**src/rtl/stopwatch_core.sv**
```systemverilog
// stopwatch_core: centisecond stopwatch with a BCD MM:SS.cc counter,
// start/stop, lap-freeze and clear. The counter advances on the upstream
// centisecond enable while running. A snapshot register holds the lap
// value that is shown while the lap is frozen.

module stopwatch_core #(
  parameter int MINUTE_MAX = 59
) (
  input  logic       clk,
  input  logic       reset,
  input  logic       tick,
  input  logic       start_stop,
  input  logic       lap,
  input  logic       clear,
  output logic [3:0] min_t,
  output logic [3:0] min_o,
  output logic [3:0] sec_t,
  output logic [3:0] sec_o,
  output logic [3:0] cs_t,
  output logic [3:0] cs_o,
  output logic       running,
  output logic       lap_hold,
  output logic       overflow
);

  typedef enum logic [1:0] {
    IDLE  = 2'd0,
    RUN   = 2'd1,
    PAUSE = 2'd2,
    LAP   = 2'd3
  } state_t;

  // The minute limit is split into BCD tens and ones for the wrap compare.
  localparam logic [3:0] MAX_T = 4'(MINUTE_MAX / 10);
  localparam logic [3:0] MAX_O = 4'(MINUTE_MAX % 10);

  state_t state;

  logic [3:0] cnt_mt, cnt_mo, cnt_st, cnt_so, cnt_ct, cnt_co;
  logic [3:0] snap_mt, snap_mo, snap_st, snap_so, snap_ct, snap_co;
  logic [3:0] nxt_mt, nxt_mo, nxt_st, nxt_so, nxt_ct, nxt_co;

  logic cmd_ss, cmd_lap, cmd_clr;
  logic count_en;
  logic carry_co, carry_ct, carry_so, carry_st, wrap;

  // Resolve simultaneous commands: start_stop beats lap, lap beats clear.
  always_comb begin
    cmd_ss  = start_stop;
    cmd_lap = lap & ~start_stop;
    cmd_clr = clear & ~start_stop & ~lap;
  end

  // A tick counts only against the current registered state.
  always_comb begin
    count_en = tick & ((state == RUN) | (state == LAP));
  end

  // Carry chain across all six digits so a full ripple lands in one edge.
  always_comb begin
    carry_co = (cnt_co == 4'd9);
    carry_ct = carry_co & (cnt_ct == 4'd9);
    carry_so = carry_ct & (cnt_so == 4'd9);
    carry_st = carry_so & (cnt_st == 4'd5);
    wrap     = carry_st & (cnt_mt == MAX_T) & (cnt_mo == MAX_O);
  end

  // Next-count value, one centisecond on from the current count.
  always_comb begin
    nxt_co = carry_co ? 4'd0 : cnt_co + 4'd1;

    nxt_ct = cnt_ct;
    if (carry_co) begin
      nxt_ct = carry_ct ? 4'd0 : cnt_ct + 4'd1;
    end

    nxt_so = cnt_so;
    if (carry_ct) begin
      nxt_so = carry_so ? 4'd0 : cnt_so + 4'd1;
    end

    nxt_st = cnt_st;
    if (carry_so) begin
      nxt_st = carry_st ? 4'd0 : cnt_st + 4'd1;
    end

    nxt_mt = cnt_mt;
    nxt_mo = cnt_mo;
    if (carry_st) begin
      if (wrap) begin
        nxt_mt = 4'd0;
        nxt_mo = 4'd0;
      end else if (cnt_mo == 4'd9) begin
        nxt_mo = 4'd0;
        nxt_mt = cnt_mt + 4'd1;
      end else begin
        nxt_mo = cnt_mo + 4'd1;
      end
    end
  end

  // Control state machine with registered running/lap_hold flags.
  always_ff @(posedge clk or posedge reset) begin
    if (reset) begin
      state    <= IDLE;
      running  <= 1'b0;
      lap_hold <= 1'b0;
    end else begin
      case (state)
        IDLE: begin
          if (cmd_ss) begin
            state    <= RUN;
            running  <= 1'b1;
            lap_hold <= 1'b0;
          end
        end
        RUN: begin
          if (cmd_ss) begin
            state    <= PAUSE;
            running  <= 1'b0;
            lap_hold <= 1'b0;
          end else if (cmd_lap) begin
            state    <= LAP;
            running  <= 1'b1;
            lap_hold <= 1'b1;
          end
        end
        LAP: begin
          if (cmd_ss) begin
            state    <= PAUSE;
            running  <= 1'b0;
            lap_hold <= 1'b0;
          end else if (cmd_lap) begin
            state    <= RUN;
            running  <= 1'b1;
            lap_hold <= 1'b0;
          end
        end
        PAUSE: begin
          if (cmd_ss) begin
            state    <= RUN;
            running  <= 1'b1;
            lap_hold <= 1'b0;
          end else if (cmd_clr) begin
            state    <= IDLE;
            running  <= 1'b0;
            lap_hold <= 1'b0;
          end
        end
        default: begin
          state    <= IDLE;
          running  <= 1'b0;
          lap_hold <= 1'b0;
        end
      endcase
    end
  end

  // Live counter: advances on counting ticks, zeroed by clear from PAUSE.
  always_ff @(posedge clk or posedge reset) begin
    if (reset) begin
      cnt_mt <= 4'd0;
      cnt_mo <= 4'd0;
      cnt_st <= 4'd0;
      cnt_so <= 4'd0;
      cnt_ct <= 4'd0;
      cnt_co <= 4'd0;
    end else if ((state == PAUSE) && cmd_clr) begin
      cnt_mt <= 4'd0;
      cnt_mo <= 4'd0;
      cnt_st <= 4'd0;
      cnt_so <= 4'd0;
      cnt_ct <= 4'd0;
      cnt_co <= 4'd0;
    end else if (count_en) begin
      cnt_mt <= nxt_mt;
      cnt_mo <= nxt_mo;
      cnt_st <= nxt_st;
      cnt_so <= nxt_so;
      cnt_ct <= nxt_ct;
      cnt_co <= nxt_co;
    end
  end

  // Snapshot captures the pre-increment count when a lap is taken from RUN.
  always_ff @(posedge clk or posedge reset) begin
    if (reset) begin
      snap_mt <= 4'd0;
      snap_mo <= 4'd0;
      snap_st <= 4'd0;
      snap_so <= 4'd0;
      snap_ct <= 4'd0;
      snap_co <= 4'd0;
    end else if ((state == PAUSE) && cmd_clr) begin
      snap_mt <= 4'd0;
      snap_mo <= 4'd0;
      snap_st <= 4'd0;
      snap_so <= 4'd0;
      snap_ct <= 4'd0;
      snap_co <= 4'd0;
    end else if ((state == RUN) && cmd_lap) begin
      snap_mt <= cnt_mt;
      snap_mo <= cnt_mo;
      snap_st <= cnt_st;
      snap_so <= cnt_so;
      snap_ct <= cnt_ct;
      snap_co <= cnt_co;
    end
  end

  // Sticky overflow: set on wrap past the top minute, dropped only by clear.
  always_ff @(posedge clk or posedge reset) begin
    if (reset) begin
      overflow <= 1'b0;
    end else if ((state == PAUSE) && cmd_clr) begin
      overflow <= 1'b0;
    end else if (count_en && wrap) begin
      overflow <= 1'b1;
    end
  end

  // Display shows the frozen snapshot in LAP and the live count otherwise.
  always_comb begin
    if (state == LAP) begin
      min_t = snap_mt;
      min_o = snap_mo;
      sec_t = snap_st;
      sec_o = snap_so;
      cs_t  = snap_ct;
      cs_o  = snap_co;
    end else begin
      min_t = cnt_mt;
      min_o = cnt_mo;
      sec_t = cnt_st;
      sec_o = cnt_so;
      cs_t  = cnt_ct;
      cs_o  = cnt_co;
    end
  end

endmodule

```
**config.mk**
```make
export PLATFORM = asap7
export DESIGN_NAME = stopwatch_core
export DESIGN_NICKNAME = d
export VERILOG_FILES = /design/src/rtl/stopwatch_core.sv
export SDC_FILE = /design/constraint.sdc
export NUM_CORES = 1
export LEC_CHECK = 0
export ABC_AREA = 1
export BUFFER_PORTS_ARGS = -buffer_cell BUFx3_ASAP7_75t_R
export CAP_MARGIN = 0
export CORE_MARGIN = 2.5
export CORE_UTILIZATION = 60
export CORNER = WC
export DETAILED_ROUTE_END_ITERATION = 12
export HOLD_SLACK_MARGIN = 5.0
export PLACE_DENSITY = 0.82
export SYNTH_ARGS = -nofsm -noshare
export SYNTH_HDL_FRONTEND = slang
export SYNTH_SLANG_ARGS = --single-unit
```
**constraint.sdc**
```tcl
# times in ps, capacitances in fF
create_clock -name clk -period 535 [get_ports clk]
set_input_delay 107 -clock clk [delete_from_list [all_inputs] [get_ports clk]]
set_output_delay 107 -clock clk [all_outputs]
set_load 3 [all_outputs]
```
**asap7_excerpts/config.mk**
```make
# From asap7/config.mk (excerpt)
# A value set with ?= is a default, which the design's own settings replace.
export DONT_USE_CELLS          = *x1p*_ASAP7* *xp*_ASAP7*
export DONT_USE_CELLS          += SDF* ICG*
export PLACE_DENSITY ?= 0.60
export MIN_ROUTING_LAYER       ?= M2
export MIN_CLK_ROUTING_LAYER   ?= M4
export MAX_ROUTING_LAYER       ?= M7
```
**asap7_excerpts/tech.lef**
```lef
# From asap7/lef/asap7_tech_1x_201209.lef (excerpt)
LAYER M2
  TYPE ROUTING ;
  DIRECTION HORIZONTAL ;
  WIDTH 0.018 ;
  PITCH 0.045 0.036 ;
END M2
LAYER M3
  TYPE ROUTING ;
  DIRECTION VERTICAL ;
  PITCH 0.036 ;
  WIDTH 0.018 ;
END M3
LAYER M4
  TYPE ROUTING ;
  DIRECTION HORIZONTAL ;
  PITCH 0.048 ;
  WIDTH 0.024 ;
END M4
LAYER M5
  TYPE ROUTING ;
  DIRECTION VERTICAL ;
  PITCH 0.048 ;
  WIDTH 0.024 ;
END M5
LAYER M6
  TYPE ROUTING ;
  DIRECTION HORIZONTAL ;
  PITCH 0.064 ;
  WIDTH 0.032 ;
END M6
LAYER M7
  TYPE ROUTING ;
  DIRECTION VERTICAL ;
  PITCH 0.064 ;
  WIDTH 0.032 ;
  TYPE ROUTING ;
  DIRECTION VERTICAL ;
END M7
# From asap7/lef/asap7sc7p5t_28_R_1x_220121a.lef (excerpt)
SITE asap7sc7p5t
  CLASS CORE ;
  SIZE 0.054 BY 0.270 ;
END asap7sc7p5t
```
**asap7_excerpts/setRC.tcl**
```tcl
# From asap7/setRC.tcl (excerpt)
# kohm/um and fF/um, for estimates until the routed wires are extracted.
set_layer_rc -layer M2 -resistance 4.62311E-02 -capacitance 1.84542E-01
set_layer_rc -layer M3 -resistance 3.63251E-02 -capacitance 1.53955E-01
set_layer_rc -layer M4 -resistance 2.03083E-02 -capacitance 1.89434E-01
set_layer_rc -layer M5 -resistance 1.93005E-02 -capacitance 1.71593E-01
set_layer_rc -layer M6 -resistance 1.18619E-02 -capacitance 1.76146E-01
set_layer_rc -layer M7 -resistance 1.25311E-02 -capacitance 1.47030E-01
set_wire_rc -signal -resistance 3.23151E-02 -capacitance 1.73323E-01
set_wire_rc -clock -resistance 5.13971E-02 -capacitance 1.44549E-01
```
**asap7_excerpts/cells.lib**
```liberty
/* Excerpt of the cell library that the flow read, with its values unchanged. It holds, for a
   selection of cell families, the type with the most instances after synthesis of the first run. It
   also covers part of the worst setup path after layout of the first run. Some of that path's arcs
   have their delay table, with only the index points near the path's slews and loads. Where several
   tables fit an arc's edges, the slowest sets its delay; tables that set no delay on this path are
   left out. Further tables are examples, with their first few index points only. Units and nominal
   conditions, the same in each file, are given once. Other cells, attributes and tables are
   omitted. */
/* asap7/lib/NLDM/asap7sc7p5t_AO_RVT_SS_nldm_211120.lib.gz */
library (asap7sc7p5t_AO_RVT_SS_nldm_211120) {
  delay_model : table_lookup;
  capacitive_load_unit (1,ff);
  leakage_power_unit : "1pW";
  time_unit : "1ps";
  voltage_unit : "1V";
  nom_temperature : 100;
  nom_voltage : 0.63;
  operating_conditions (PVT_0P63V_100C) {
    process : 1;
    temperature : 100;
    voltage : 0.63;
  }
  lu_table_template (delay_template_7x7_x1) {
    variable_1 : input_net_transition;
    variable_2 : total_output_net_capacitance;
  }
  cell (AO21x1_ASAP7_75t_R) {
    area : 0.08748;
    leakage_power () {
      value : 1595.57;
    }
    pin (Y) {
      direction : output;
      function : "(A1 * A2) + (B)";
      timing () {
        related_pin : "B";
        timing_sense : positive_unate;
        timing_type : combinational;
        when : "(!A1 * A2)";
        cell_fall (delay_template_7x7_x1) {
          index_1 ("20, 40, 80");
          index_2 ("0.72, 1.44");
          values ( \
            "34.9007, 39.5338", \
            "39.6074, 44.2429", \
            "46.4002, 51.3717" \
          );
        }
      }
    }
    pin (A1) {
      direction : input;
      capacitance : 0.514506;
    }
    pin (A2) {
      direction : input;
      capacitance : 0.528252;
    }
    pin (B) {
      direction : input;
      capacitance : 0.529141;
    }
  }
}
/* asap7/lib/NLDM/asap7sc7p5t_INVBUF_RVT_SS_nldm_220122.lib.gz */
library (asap7sc7p5t_INVBUF_RVT_SS_nldm_211120) {
  lu_table_template (delay_template_7x7_x1) {
    variable_1 : input_net_transition;
    variable_2 : total_output_net_capacitance;
  }
  cell (BUFx2_ASAP7_75t_R) {
    area : 0.0729;
    leakage_power () {
      value : 1885.9;
    }
    pin (Y) {
      direction : output;
      function : "A";
    }
    pin (A) {
      direction : input;
      capacitance : 0.5065;
    }
  }
  cell (BUFx8_ASAP7_75t_R) {
    area : 0.17496;
    pin (Y) {
      direction : output;
      function : "A";
      timing () {
        related_pin : "A";
        timing_sense : positive_unate;
        timing_type : combinational;
        cell_rise (delay_template_7x7_x1) {
          index_1 ("20, 40");
          index_2 ("11.52, 23.04, 46.08");
          values ( \
            "43.2047, 53.5536, 72.8739", \
            "50.765, 61.0549, 80.36" \
          );
        }
      }
    }
    pin (A) {
      direction : input;
      capacitance : 0.795801;
    }
  }
  cell (INVx1_ASAP7_75t_R) {
    area : 0.04374;
    leakage_power () {
      value : 707.158;
    }
    pin (Y) {
      direction : output;
      function : "!A";
    }
    pin (A) {
      direction : input;
      capacitance : 0.578766;
    }
  }
}
/* asap7/lib/NLDM/asap7sc7p5t_SEQ_RVT_SS_nldm_220123.lib */
library (asap7sc7p5t_SEQ_RVT_SS_nldm_220123) {
  lu_table_template (delay_template_7x7) {
    variable_1 : input_net_transition;
    variable_2 : total_output_net_capacitance;
  }
  power_lut_template (passive_power_template_7x1) {
    variable_1 : input_transition_time;
  }
  cell (DFFASRHQNx1_ASAP7_75t_R) {
    area : 0.37908;
    leakage_power () {
      value : 4004.39;
    }
    pin (QN) {
      direction : output;
      function : "IQN";
      timing () {
        related_pin : "CLK";
        timing_sense : non_unate;
        timing_type : rising_edge;
        cell_fall (delay_template_7x7) {
          index_1 ("40, 80, 160");
          index_2 ("0.72, 1.44, 2.88, 5.76");
          values ( \
            "92.7843, 102.134, 116.347, 136.878", \
            "103.8, 113.186, 127.4, 147.952", \
            "119.48, 128.851, 143.06, 163.615" \
          );
        }
      }
    }
    pin (CLK) {
      direction : input;
      capacitance : 0.433982;
      internal_power () {
        when : "(!D * !RESETN * !SETN * !QN)";
        rise_power (passive_power_template_7x1) {
          index_1 ("5, 10");
          values ( \
            "0.212268, 0.210696" \
          );
        }
      }
    }
    pin (D) {
      direction : input;
      capacitance : 0.527811;
    }
    pin (RESETN) {
      direction : input;
      capacitance : 0.704025;
    }
    pin (SETN) {
      direction : input;
      capacitance : 1.02641;
    }
    ff (IQN,IQNN) {
      clear : "!SETN";
      clocked_on : "CLK";
      next_state : "!D";
      preset : "!RESETN";
    }
  }
}
/* asap7/lib/NLDM/asap7sc7p5t_SIMPLE_RVT_SS_nldm_211120.lib.gz */
library (asap7sc7p5t_SIMPLE_RVT_SS_nldm_211120) {
  lu_table_template (delay_template_7x7_x1) {
    variable_1 : input_net_transition;
    variable_2 : total_output_net_capacitance;
  }
  cell (NOR2x1_ASAP7_75t_R) {
    area : 0.08748;
    leakage_power () {
      value : 1352.53;
    }
    pin (Y) {
      direction : output;
      function : "(!A * !B)";
      timing () {
        related_pin : "B";
        timing_sense : negative_unate;
        timing_type : combinational;
        cell_fall (delay_template_7x7_x1) {
          index_1 ("40, 80, 160");
          index_2 ("0.72, 1.44");
          values ( \
            "20.5977, 25.8017", \
            "27.8939, 35.2207", \
            "38.4387, 48.4326" \
          );
        }
      }
    }
    pin (A) {
      direction : input;
      capacitance : 0.940205;
    }
    pin (B) {
      direction : input;
      capacitance : 0.955654;
    }
  }
}
```
# == Word-level counts from Yosys, hierarchy flattened ==
# Cells that the tools add are included.
# totals
output_inout_bits,27
word_cells,132
in_bits,6
regBits,53
# classes
n_reduce_logical,20
n_bitwise,12
n_addsub,6
n_eq_ne,14
mux,64
# op_table
operator,n
4-bit 2-to-1 mux,43
"4-bit by 1-bit adder with 4-bit output, second input constant",6
"4-bit == test, second input constant",4
2-bit 2-to-1 mux,7
2-bit nonzero test,7
1-bit 2-to-1 mux,11
1-bit bitwise AND,9
"3-bit != test, second input constant",3
"4-bit by 3-bit == test with 1-bit output, second input constant",2
2-bit one-hot mux with 4 select lines,1
2-bit AND reduction,4
3-bit AND reduction,2
"2-bit == test, second input constant",2
1-bit one-hot mux with 4 select lines,1
4-bit AND reduction,1
1-bit logical AND,3
"3-bit by 1-bit != test with 1-bit output, second input constant",1
1-bit one-hot mux with 3 select lines,1
3-bit nonzero test,1
"2-bit by 1-bit == test with 1-bit output, second input constant",1
2-bit logical NOT,1
"2-bit != test, second input constant",1
1-bit NOT,2
2-bit OR reduction,1
1-bit bitwise OR,1

# == Logic depth before layout (Yosys ltp) ==
# Gate-level depths: netlist of the first run.
# logic_depth
depth_word,10
depth_mapped,10
ltp_nobuf,8

# == Worst setup path after synthesis of the first run ==
# Ideal clock, no wire load.
# synth_path
path_type,register -> output
start,register state[0]
end,output port cs_o[0]
stages_incl_launch_ff,6
t_arrival_ps,315.1
path_slack_ps,112.9
n_path_buf,3
path_cell_list,DFFASRHQNx1 -> BUFx6f -> NOR2x1 -> BUFx2 -> BUFx2 -> AO21x1
# synth_between
elab_chain_cells,2
# synth_lines
item,line,text
"start, declared",37,state_t state;
"start signal, assigned",105,state <= IDLE;
"start signal, assigned",112,state <= RUN;
"start signal, assigned",119,state <= PAUSE;
2-bit == test,224,if (state == LAP) begin
4-bit 2-to-1 mux,224,
"end, declared",20,"output logic [3:0] cs_o,"
# No other way between the ends.

# == Final worst setup path of the first run ==
# layout_path
start,register state[1]
end,output port sec_o[1]
# layout_between
elab_chain_cells,2
# layout_lines
item,line,text
2-bit == test,224,
4-bit 2-to-1 mux,224,
"end, declared",18,"output logic [3:0] sec_o,"
# No other way between the ends.

# == Cells and area after synthesis of the first run, for the excerpt's cell types ==
# synth_cells_by_type
cell_type,n,area_um2
INVx1,67,2.931
DFFASRHQNx1,52,19.712
NOR2x1,51,4.461
AO21x1,47,4.112
BUFx2,39,2.843
other types (24),133,14.507
all cells,389,48.566

# == Cell delays on the worst setup path of the routed design of the first run ==
# Loads are pin plus wire capacitance. Wire resistance can move a delay away from a plain table lookup.
# layout_launch
path_type,register -> output
launch_clk_at_ps,86.0
# layout_path_arcs
cell_type,arc,edge_in_out,input_wire_delay_ps,input_transition_ps,output_load_fF,cell_delay_ps,out_arrival_ps
DFFASRHQNx1,CLK -> QN,rise -> fall,0.0,69.9,1.98,115.6,201.5
NOR2x1,B -> Y,fall -> rise,0.3,51.5,0.86,23.2,225.0
BUFx8,A -> Y,rise -> rise,0.1,29.4,41.86,67.9,292.9
NOR2x1,B -> Y,rise -> fall,11.7,98.7,0.62,29.3,333.9
AO21x1,B -> Y,fall -> fall,0.0,34.8,0.79,38.8,372.7
BUFx3,A -> Y,fall -> fall,0.1,17.7,3.35,33.3,406.1
# layout_path_end
t_arrival_ps,406.7
required_time_ps,428.0
path_slack_ps,21.3

==> results of run 1 <==
==> cell usage in the layout (no fill, tap or decap), types with 2 or more instances in the layout <==
master       netlist  final
OAI22x1            2      2
AOI21x1            9      9
XNOR2x2            2      2
TIEHIx1            1     52
OA21x2             5      5
NAND2x2            3      3
DFFASRHQNx1       52     52
BUFx3              1     33
NOR2x1            51     51
AO21x2             2      2
AND3x1             8      8
AO21x1            47     47
OR4x1              3      3
NAND2x1           28     28
INVx2              1      2
OR3x1              8      8
INVx1             67     66
NAND3x1            6      6
AO32x1            22     22
XOR2x2             5      5
BUFx2             39     15
AND2x2             7      7
OAI21x1           13     13
==> state kept, by name (all words and copies together) (netlist names) <==
register / count
snap_mt: 4
snap_co: 4
cnt_st: 4
cnt_co: 4
cnt_ct: 4
snap_mo: 4
cnt_so: 4
cnt_mo: 4
snap_st: 4
snap_ct: 4
lap_hold: 1
overflow: 1
state: 2
cnt_mt: 4
snap_so: 4
==> metrics by stage <==
step,std cells,worst slack [ps],util [%],power (uW),hold WS (ps)
2_1_floorplan,440,112.9,-,368.9,91.62
3_3_place_gp,504,74.31,69.00,401.1,96.47
4_1_cts,513,16.02,70.02,447.6,49.97
6_report,513,21.27,70.06,444.9,53.06
5_1_grt,513,4.722,70.06,465.0,48.52
3_5_place_dp,504,67.95,69.00,404.7,99.55
==> logic make-up after synthesis <==
kind of cell	after synthesis	share of synthesized area, %
XOR/XNOR	7	2.312
buffers and inverters	111	12.94
AO/OA/AOI/OAI	101	21.37
AND/OR/NAND/NOR	117	22.70
flip-flops	52	40.59
other	1	0.09006
==> routing by layer <==
layer  global-route usage [%]  vias to the layer above  routed length (um)
M7                          0                        -                   0
M3                      11.09                      194                 437
M5                     0.9850                        0                  17
M1                          -                     1298                   -
M4                      1.672                       22                  93
M2                      12.20                     1834                 323
M6                          0                        0                   0
==> worst max-delay path, cell delays in order (launching register included) <==
cell and delay (ps):
DFFASRHQNx1 116, NOR2x1 23, BUFx8 68, NOR2x1 29, AO21x1 39, BUFx3 33
==> timing repair <==
action,in CTS,in global routing
hold buffers,0,0
endpoints found under the setup margin,24,12
setup buffers,2,0
pin swaps,0,0
gates resized for setup,0,1
==> power groups by stage <==
| stage | clock network [uW] | logic, uW | registers [uW] |
|---|---|---|---|
| after floorplan | 0 | 220 | 148 |
| after global placement | 0 | 244 | 157 |
| after detailed placement | 0 | 247 | 158 |
| after CTS | 42.9 | 252 | 153 |
| after global routing | 45.2 | 264 | 156 |
| final | 42.2 | 250 | 153 |
==> final cells by class <==
cell class	instances	area [um^2]
Clock buffer	7	0.6415
Sequential cell	52	19.71
Inverter	69	3.076
Multi-Input combinational cell	225	22.53
Tie cell	52	2.274
Tap cell	64	1.866
Fill cell	434	23.05
Timing Repair Buffer	44	3.835
==> final timing paths <==
path	to	slack, ps	cells after the start	from
min reg2reg	snap_ct[2]	97	2	snap_ct[2]
min	snap_mo[3]	53	2	reset
max	sec_o[1]	21	5	state[1]
max reg2reg	cnt_mt[2]	55	7	state[1]
max in group asynchronous	snap_ct[1]	332	3	reset
min in group clk	state[0]	59	3	start_stop
==> flow_metrics.py, run 1 <==
metrics = {
    "run_status": {
        "status": "finished clean",
    },
    "die": {
        "dieArea_um2": 195.9,
        "die_h_um": 14.00,
        "die_x_um": 14.00,
        "num_rows": 32,
        "start_util_pct": 63.09,
        "core_area_um2": 76.98,
        "io_pins": 33,
    },
    "synthesis": {
        "synth_cell_types": 29,
        "synth.avg_cell_area_um2": 0.1248,
        "synth_ff_type": "DFFASRHQNx1",
        "async_flop_share_pct": 100.0,
        "yosysWarnings": 1,
        "netlist.area_leader.share_pct": 40.59,
        "ys_ff_latch": 52,
        "syn_area_um2": 48.57,
        "syn_inst": 389,
        "ys_seq_area_share_pct": 40.59,
        "synth_top_area_cell": "DFFASRHQNx1",
        "synth.most_common_cell": "INVx1",
        "synth_common_cells": "INVx1 (67), DFFASRHQNx1 (52), NOR2x1 (51)",
        "yosys-top-cells-area": "DFFASRHQNx1 (41%), NOR2x1 (9.2%), AO21x1 (8.5%), INVx1 (6.0%), BUFx2 (5.9%)",
    },
    "timing": {
        "finalSetupViolations": 0,
        "max_freq_mhz": 1947,
        "drv_slew": 0,
        "worstMarginPinSlew_ps": 180.3,
        "fin_skew_ps": 10.42,
        "rsz0062_at_grt": "false",
        "finalSetupTns_ps": 0,
        "finalHoldViolCount": 0,
        "period_share_pct": 96.02,
        "min_period_ps": 513.7,
        "worst_slew_margin_rel_pct": 43.64,
    },
    "pwr": {
        "power_leakage_uw": 0.5150,
        "comb_power_share_pct": 56.1,
        "power_switching_uw": 192.2,
        "p_int_uw": 252.2,
        "power.density_mw_per_mm2": 8250,
        "vdd_drop_max_mv": 2.427,
        "seq_power_share_pct": 34.4,
        "power_frac_clock_pct": 9.5,
        "p_sw_share_pct": 43.20,
    },
    "final_layout": {
        "layout-drive-gt1-share_pct": 17.82,
        "diodes": 0,
        "final_area_um2": 53.93,
        "num-nets-final": 455,
        "area_growth_pct": 11.05,
    },
    "cts": {
        "root_buffer": "BUFx2",
        "clock_path_buffers": 2,
        "cts_buffers": 5,
        "h-tree-depth": 2,
        "cts_tree": "built",
        "path_clk_slew_ps": 70,
        "clk_latency_ps": 86,
        "cts_sinks": 52,
    },
    "place": {
        "hpwl_um": 645.8,
        "place.gp.congestion": 0.5922,
        "io_buffers": 32,
        "placed_area_um2": 53.11,
    },
    "route": {
        "wirelength_um": 871,
        "final_antenna_net_count": 0,
        "drtIter0Drc": 91,
        "first_pass_iters": 4,
        "viasPerCell": 6.526,
        "num_vias": 3348,
        "wl_per_cell_um": 1.698,
        "route.detailed.drc": 0,
    },
    "grt": {
        "grt_first_pass_wirelength_mm": 1.419,
        "grt_usage_pct": 5.370,
        "grt_max_degree": 49,
        "grt.overflow.total": 0,
        "first_global_vias": 3038,
    },
    "critical_path": {
        "crit_arrival_ps": 407,
        "required_ps": 428,
        "path_class": "flip-flop to output pin",
        "critPathMaxFanout": 48,
        "end_kind": "output pin",
        "critPathLaunchType": "flip-flop",
    },
    "flow_run": {
        "max_cap_viol_count": 0,
    },
    "hold_path": {
        "min_path_type": "input port to async pin",
    },
}
Power figures use the tool's default switching activity.
==> run 2: changes to the inputs <==
--- a/config.mk
+++ b/config.mk
@@ -13,7 +13,8 @@
 export CORNER = WC
 export DETAILED_ROUTE_END_ITERATION = 12
 export HOLD_SLACK_MARGIN = 5.0
-export PLACE_DENSITY = 0.82
+export PLACE_DENSITY = 0.9
+export REMOVE_ABC_BUFFERS = 1
 export SYNTH_ARGS = -nofsm -noshare
 export SYNTH_HDL_FRONTEND = slang
 export SYNTH_SLANG_ARGS = --single-unit
==> run 2 against run 1 <==
  * Design area is 0.49% higher
  * Routed wire length is 11% higher
  * Combinational power increased by 2%
  * Core utilization up 0.34 points
  * Flip-flop and latch count stayed put
  * Sequential power barely moved
  * Largest power group unchanged
==> flow_metrics.py, run 2 (synthesis gave the netlist of run 1 again) <==
metrics = {
    "run_status": {
        "status": "finished clean",
    },
    "pwr": {
        "power.density_mw_per_mm2": 8294,
        "power_frac_clock_pct": 8.8,
        "comb_power_share_pct": 56.5,
        "p_sw_share_pct": 44.41,
        "vdd_drop_max_mv": 2.536,
        "power_leakage_uw": 0.5233,
        "power_switching_uw": 199.6,
        "p_int_uw": 249.4,
        "seq_power_share_pct": 34.7,
    },
    "place": {
        "dp_cells": 504,
        "io_buffers": 32,
        "place.gp.congestion": 0.5544,
        "dpl_worst_slack_ps": 52.21,
        "placed_area_um2": 53.07,
        "hpwl_um": 682,
    },
    "die": {
        "die_x_um": 14.00,
        "start_util_pct": 63.09,
        "num_rows": 32,
        "die_h_um": 14.00,
        "core_area_um2": 76.98,
        "io_pins": 33,
        "dieArea_um2": 195.9,
    },
    "cts": {
        "path_clk_slew_ps": 78,
        "clk_latency_ps": 90,
        "cts_tree": "built",
        "clock_path_buffers": 2,
        "root_buffer": "BUFx2",
        "h-tree-depth": 2,
        "cts_buffers": 5,
        "cts_sinks": 52,
    },
    "grt": {
        "grt_usage_pct": 5.764,
        "grt_first_pass_wirelength_mm": 1.515,
        "grt.overflow.total": 0,
        "grt_max_degree": 41,
        "first_global_vias": 3201,
    },
    "timing": {
        "max_freq_mhz": 1938,
        "worst_slew_margin_rel_pct": 33.54,
        "worstMarginPinSlew_ps": 212.7,
        "setup_ws_ps": 19.06,
        "finalHoldViolCount": 0,
        "fin_skew_ps": 11.06,
        "min_period_ps": 515.9,
        "finalSetupViolations": 0,
        "rsz0062_at_grt": "false",
        "holdWs_ps": 56.17,
        "drv_slew": 0,
        "period_share_pct": 96.44,
    },
    "critical_path": {
        "path_class": "flip-flop to output pin",
        "required_ps": 428,
        "rrSetupSlack_ps": 23,
        "slowest_stage": "DFFASRHQNx1",
        "path_buf_inv": 2,
        "critPathLaunchType": "flip-flop",
        "cpPeakStageDelay_ps": 128,
        "crit_arrival_ps": 409,
        "rr_worst_depth": 7,
        "crit_path_end": "sec_o[0]",
        "crit_chain": "NOR2x2, BUFx4f, NOR2x1, AO21x1, BUFx3",
        "critPathMaxFanout": 10,
        "crit_start": "state[1]",
        "cp_top_family": "flip-flops",
        "end_kind": "output pin",
        "r2r-start": "state[0]",
        "r2r-end": "snap_co[3]",
        "cp.depth": 5,
    },
    "route": {
        "final_antenna_net_count": 0,
        "first_pass_iters": 3,
        "route.detailed.drc": 0,
        "wirelength_um": 965,
        "drtIter0Drc": 144,
        "wl_per_cell_um": 1.870,
        "viasPerCell": 6.694,
        "num_vias": 3454,
    },
    "final_layout": {
        "final_area_um2": 54.19,
        "num-nets-final": 457,
        "final_util_pct": 70.40,
        "layout-drive-gt1-share_pct": 18.58,
        "diodes": 0,
        "final_cell_mix": "INVx1 (66), DFFASRHQNx1 (52), TIEHIx1 (52)",
        "instances_no_fill": 516,
        "final_common_cell": "INVx1",
        "area_growth_pct": 11.59,
    },
    "flow_run": {
        "max_cap_viol_count": 0,
    },
    "hold_path": {
        "min_path_type": "input port to async pin",
    },
}
-- run 2: changes by cell type in the layout (fill, tap and decap cells not counted), sizes merged --
cell  change
INV       +3
-- run 2: layer usage --
metal	vias up	global-route usage, %	routed length, um
M5	0	0.8003	17
M3	230	12.77	528
M1	1303	-	-
M2	1893	12.35	316
M6	0	0	0
M7	-	0	0
M4	28	1.753	102
-- run 2: worst min path at each step --
stage | startpoint | to | slack, ps | cells after the start
global route | start_stop | state[0] | 52 | 3
global placement | cnt_mo[3] | cnt_mo[3] | 98 | 1
detailed placement | snap_mt[2] | snap_mt[2] | 99 | 2
floorplan | cnt_mo[3] | cnt_mo[3] | 92 | 1
CTS | start_stop | state[0] | 54 | 3
finish | reset | lap_hold | 56 | 2
-- run 2: worst register-to-register path: cells and delay by family (launching register included) --
family | cells | stage delay, ps
AND/OR/NAND/NOR | 4 | 177
AO/OA/AOI/OAI | 1 | 59
flip-flops | 1 | 125
buffers and inverters | 2 | 127
-- run 2: timing repair --
action / CTS / global route
hold endpoints to repair: 0 / 0
setup endpoints to repair: 20 / 20
pin swaps: 0 / 1
resized for setup: 1 / 6
cloned: 0 / 2
setup buffers: 2 / 0
hold buffers: 0 / 0
-- run 2: through the flow --
| step | TNS (ps) | total power [uW] |
|---|---|---|
| after global placement | 0 | 399.7 |
| after detailed placement | 0 | 405.4 |
| after global routing | 0 | 468.6 |
| final | 0 | 449.5 |
| after floorplan | -1858 | 343.2 |
| after CTS | 0 | 444.5 |
-- run 2: layout make-up --
cell class                 count  area [um^2]
multi-input combinational    225        22.58
clock inverter                 3       0.2187
clock buffer                   5       0.3645
sequential                    52        19.71
inverter                      69        3.076
tie                           52        2.274
fill                         418        22.79
tap                           64        1.866
timing repair buffer          46        4.097
-- run 2: power by group through the flow --
| stage | logic (uW) | registers (uW) | clock network, uW |
|---|---|---|---|
| detailed placement | 246 | 160 | 0 |
| CTS | 250 | 155 | 39.1 |
| global placement | 242 | 158 | 0 |
| global route | 268 | 158 | 42.1 |
| finish | 254 | 156 | 39.4 |
| floorplan | 185 | 158 | 0 |
==> run 3: changes to the inputs <==
--- a/config.mk
+++ b/config.mk
@@ -8,7 +8,7 @@
 export ABC_AREA = 1
 export BUFFER_PORTS_ARGS = -buffer_cell BUFx3_ASAP7_75t_R
 export CAP_MARGIN = 0
-export CORE_MARGIN = 2.5
+export CORE_MARGIN = 1
 export CORE_UTILIZATION = 60
 export CORNER = WC
 export DETAILED_ROUTE_END_ITERATION = 12
==> run 3 against run 2 <==
  * Flip-flop and latch count unchanged
  * Register-to-register slack improved by 17 ps
  * Clock skew increased by 0.36 ps
  * Core utilization decreased by 2.7 points
  * Die area decreased by 38%
  * Critical endpoint is now sec_t[1]
==> flow_metrics.py, run 3 (synthesis gave the netlist of run 1 again) <==
metrics = {
    "timing": {
        "finalHoldViolCount": 0,
        "finalSetupTns_ps": 0,
        "worst_slew_margin_rel_pct": 41.47,
        "max_freq_mhz": 1946,
        "holdWs_ps": 49.22,
        "min_period_ps": 513.8,
        "worstMarginPinSlew_ps": 187.3,
        "fin_skew_ps": 11.42,
        "period_share_pct": 96.04,
        "rsz0062_at_grt": "false",
        "finalSetupViolations": 0,
        "setup_ws_ps": 21.19,
        "drv_slew": 0,
    },
    "die": {
        "die_h_um": 11.00,
        "dieArea_um2": 120.9,
        "num_rows": 33,
        "io_pins": 33,
        "die_x_um": 11.00,
        "start_util_pct": 60.81,
        "core_area_um2": 79.87,
    },
    "final_layout": {
        "instances_no_fill": 515,
        "final_common_cell": "INVx1",
        "seq_area_um2": 19.71,
        "layout-drive-gt1-share_pct": 17.82,
        "final_cell_mix": "INVx1 (66), DFFASRHQNx1 (52), TIEHIx1 (52)",
        "num-nets-final": 454,
        "area_growth_pct": 11.29,
        "multiInputGateArea_um2": 22.53,
        "n_fill_cell": 439,
        "diodes": 0,
    },
    "cts": {
        "path_clk_slew_ps": 73,
        "clk_latency_ps": 89,
        "cts_hold_buf": 0,
        "h-tree-depth": 2,
        "cts_buffers": 5,
        "cts_tree": "built",
        "root_buffer": "BUFx2",
        "cts_sinks": 52,
        "clock_path_buffers": 2,
    },
    "critical_path": {
        "slowest_stage": "DFFASRHQNx1",
        "cp_top_family": "flip-flops",
        "critPathLaunchType": "flip-flop",
        "cpPeakStageDelay_ps": 119,
        "path_buf_inv": 2,
        "crit_arrival_ps": 407,
        "required_ps": 428,
        "critPathMaxFanout": 38,
        "path_common_cell": "NOR2x1",
        "path_class": "flip-flop to output pin",
        "end_kind": "output pin",
        "crit_chain": "NOR2x1, BUFx8, NOR2x1, AO21x1, BUFx3",
    },
    "pwr": {
        "power.density_mw_per_mm2": 8290,
        "power_leakage_uw": 0.5166,
        "vdd_drop_max_mv": 2.608,
    },
    "place": {
        "dpl_worst_slack_ps": 51.11,
        "dp_cells": 505,
        "hpwl_um": 650.3,
        "io_buffers": 32,
        "place.gp.congestion": 0.5635,
    },
    "flow_run": {
        "max_cap_viol_count": 0,
    },
    "route": {
        "wirelength_um": 873,
        "wl_m4_um": 80,
        "wl_per_cell_um": 1.695,
        "first_pass_iters": 4,
        "route.detailed.drc": 0,
        "maxUsedRoutingLayer": "M5",
        "drtIter0Drc": 88,
        "num_vias": 3376,
        "m2Wirelength_um": 280,
        "final_antenna_net_count": 0,
        "viasPerCell": 6.555,
        "wl_m3_um": 492,
    },
    "run_status": {
        "status": "finished clean",
    },
    "grt": {
        "grt_max_degree": 39,
        "grt.overflow.total": 0,
        "first_global_vias": 3250,
        "grt_first_pass_wirelength_mm": 1.448,
        "grt_usage_pct": 9.027,
    },
    "hold_path": {
        "min_path_type": "input port to async pin",
    },
}
-- run 3: cell types whose count changed in the layout (fill, tap and decap cells not counted) --
cell,change
NOR2x1,+1
NOR2x2,-1
BUFx10,-1
BUFx3,-1
BUFx8,+3
BUFx4f,-2
INVx3,-2
-- run 3: stage by stage --
stage | cell area, um^2 | utilization, % | total power [uW]
floorplan | 47.57 | - | 343.2
CTS | 53.95 | 67.54 | 447.3
global route | 54.05 | 67.67 | 465.4
global placement | 53.06 | 66.43 | 395.9
finish | 54.05 | 67.67 | 448.1
detailed placement | 53.06 | 66.43 | 401.6
-- run 3: area by class of cell --
type	count	share of cell area (%)
Clock buffer	7	1.322
Clock inverter	1	0.1349
Inverter	69	5.692
Multi-Input combinational cell	225	41.68
Sequential cell	52	36.47
Tap cell	66	3.561
Tie cell	52	4.208
Timing Repair Buffer	43	6.933
-- run 3: routing by layer --
layer | GRT usage (%) | up-vias
M7 | 0 | -
M6 | 0 | 0
M5 | 2.266 | 0
M4 | 1.785 | 25
M3 | 20.72 | 192
M2 | 18.77 | 1862
M1 | - | 1297
-- run 3: timing repair --
| item | in CTS | in global routing |
|---|---|---|
| setup endpoints to repair | 19 | 20 |
| gates cloned | 0 | 0 |
| setup buffers | 1 | 1 |
| gates resized for setup | 1 | 1 |
-- run 3: worst reg2reg max path, delay by kind of cell, from the launching register on --
family                 cells  stage delay [ps]
flip-flops                 1              119
buffers and inverters      2              104
AND/OR/NAND/NOR            3              128
AO/OA/AOI/OAI              2              114
-- run 3: path summary, 6_finish.rpt --
path / startpoint / end / slack (ps) / depth (start not counted)
min in group clk: start_stop / state[0] / 58 / 3
worst min register to register: snap_so[2] / snap_so[2] / 97 / 2
max in group asynchronous: reset / cnt_co[0] / 333 / 3
worst min-delay path: reset / cnt_so[0] / 49 / 2
worst max-delay path: state[1] / sec_t[1] / 21 / 5
worst max register to register: state[1] / cnt_mo[1] / 40 / 7
-- run 3: power by group --
| part | switching (uW) | internal, uW |
|---|---|---|
| logic | 132 | 113 |
| clock network | 28.1 | 18.1 |
| registers | 33.5 | 123 |
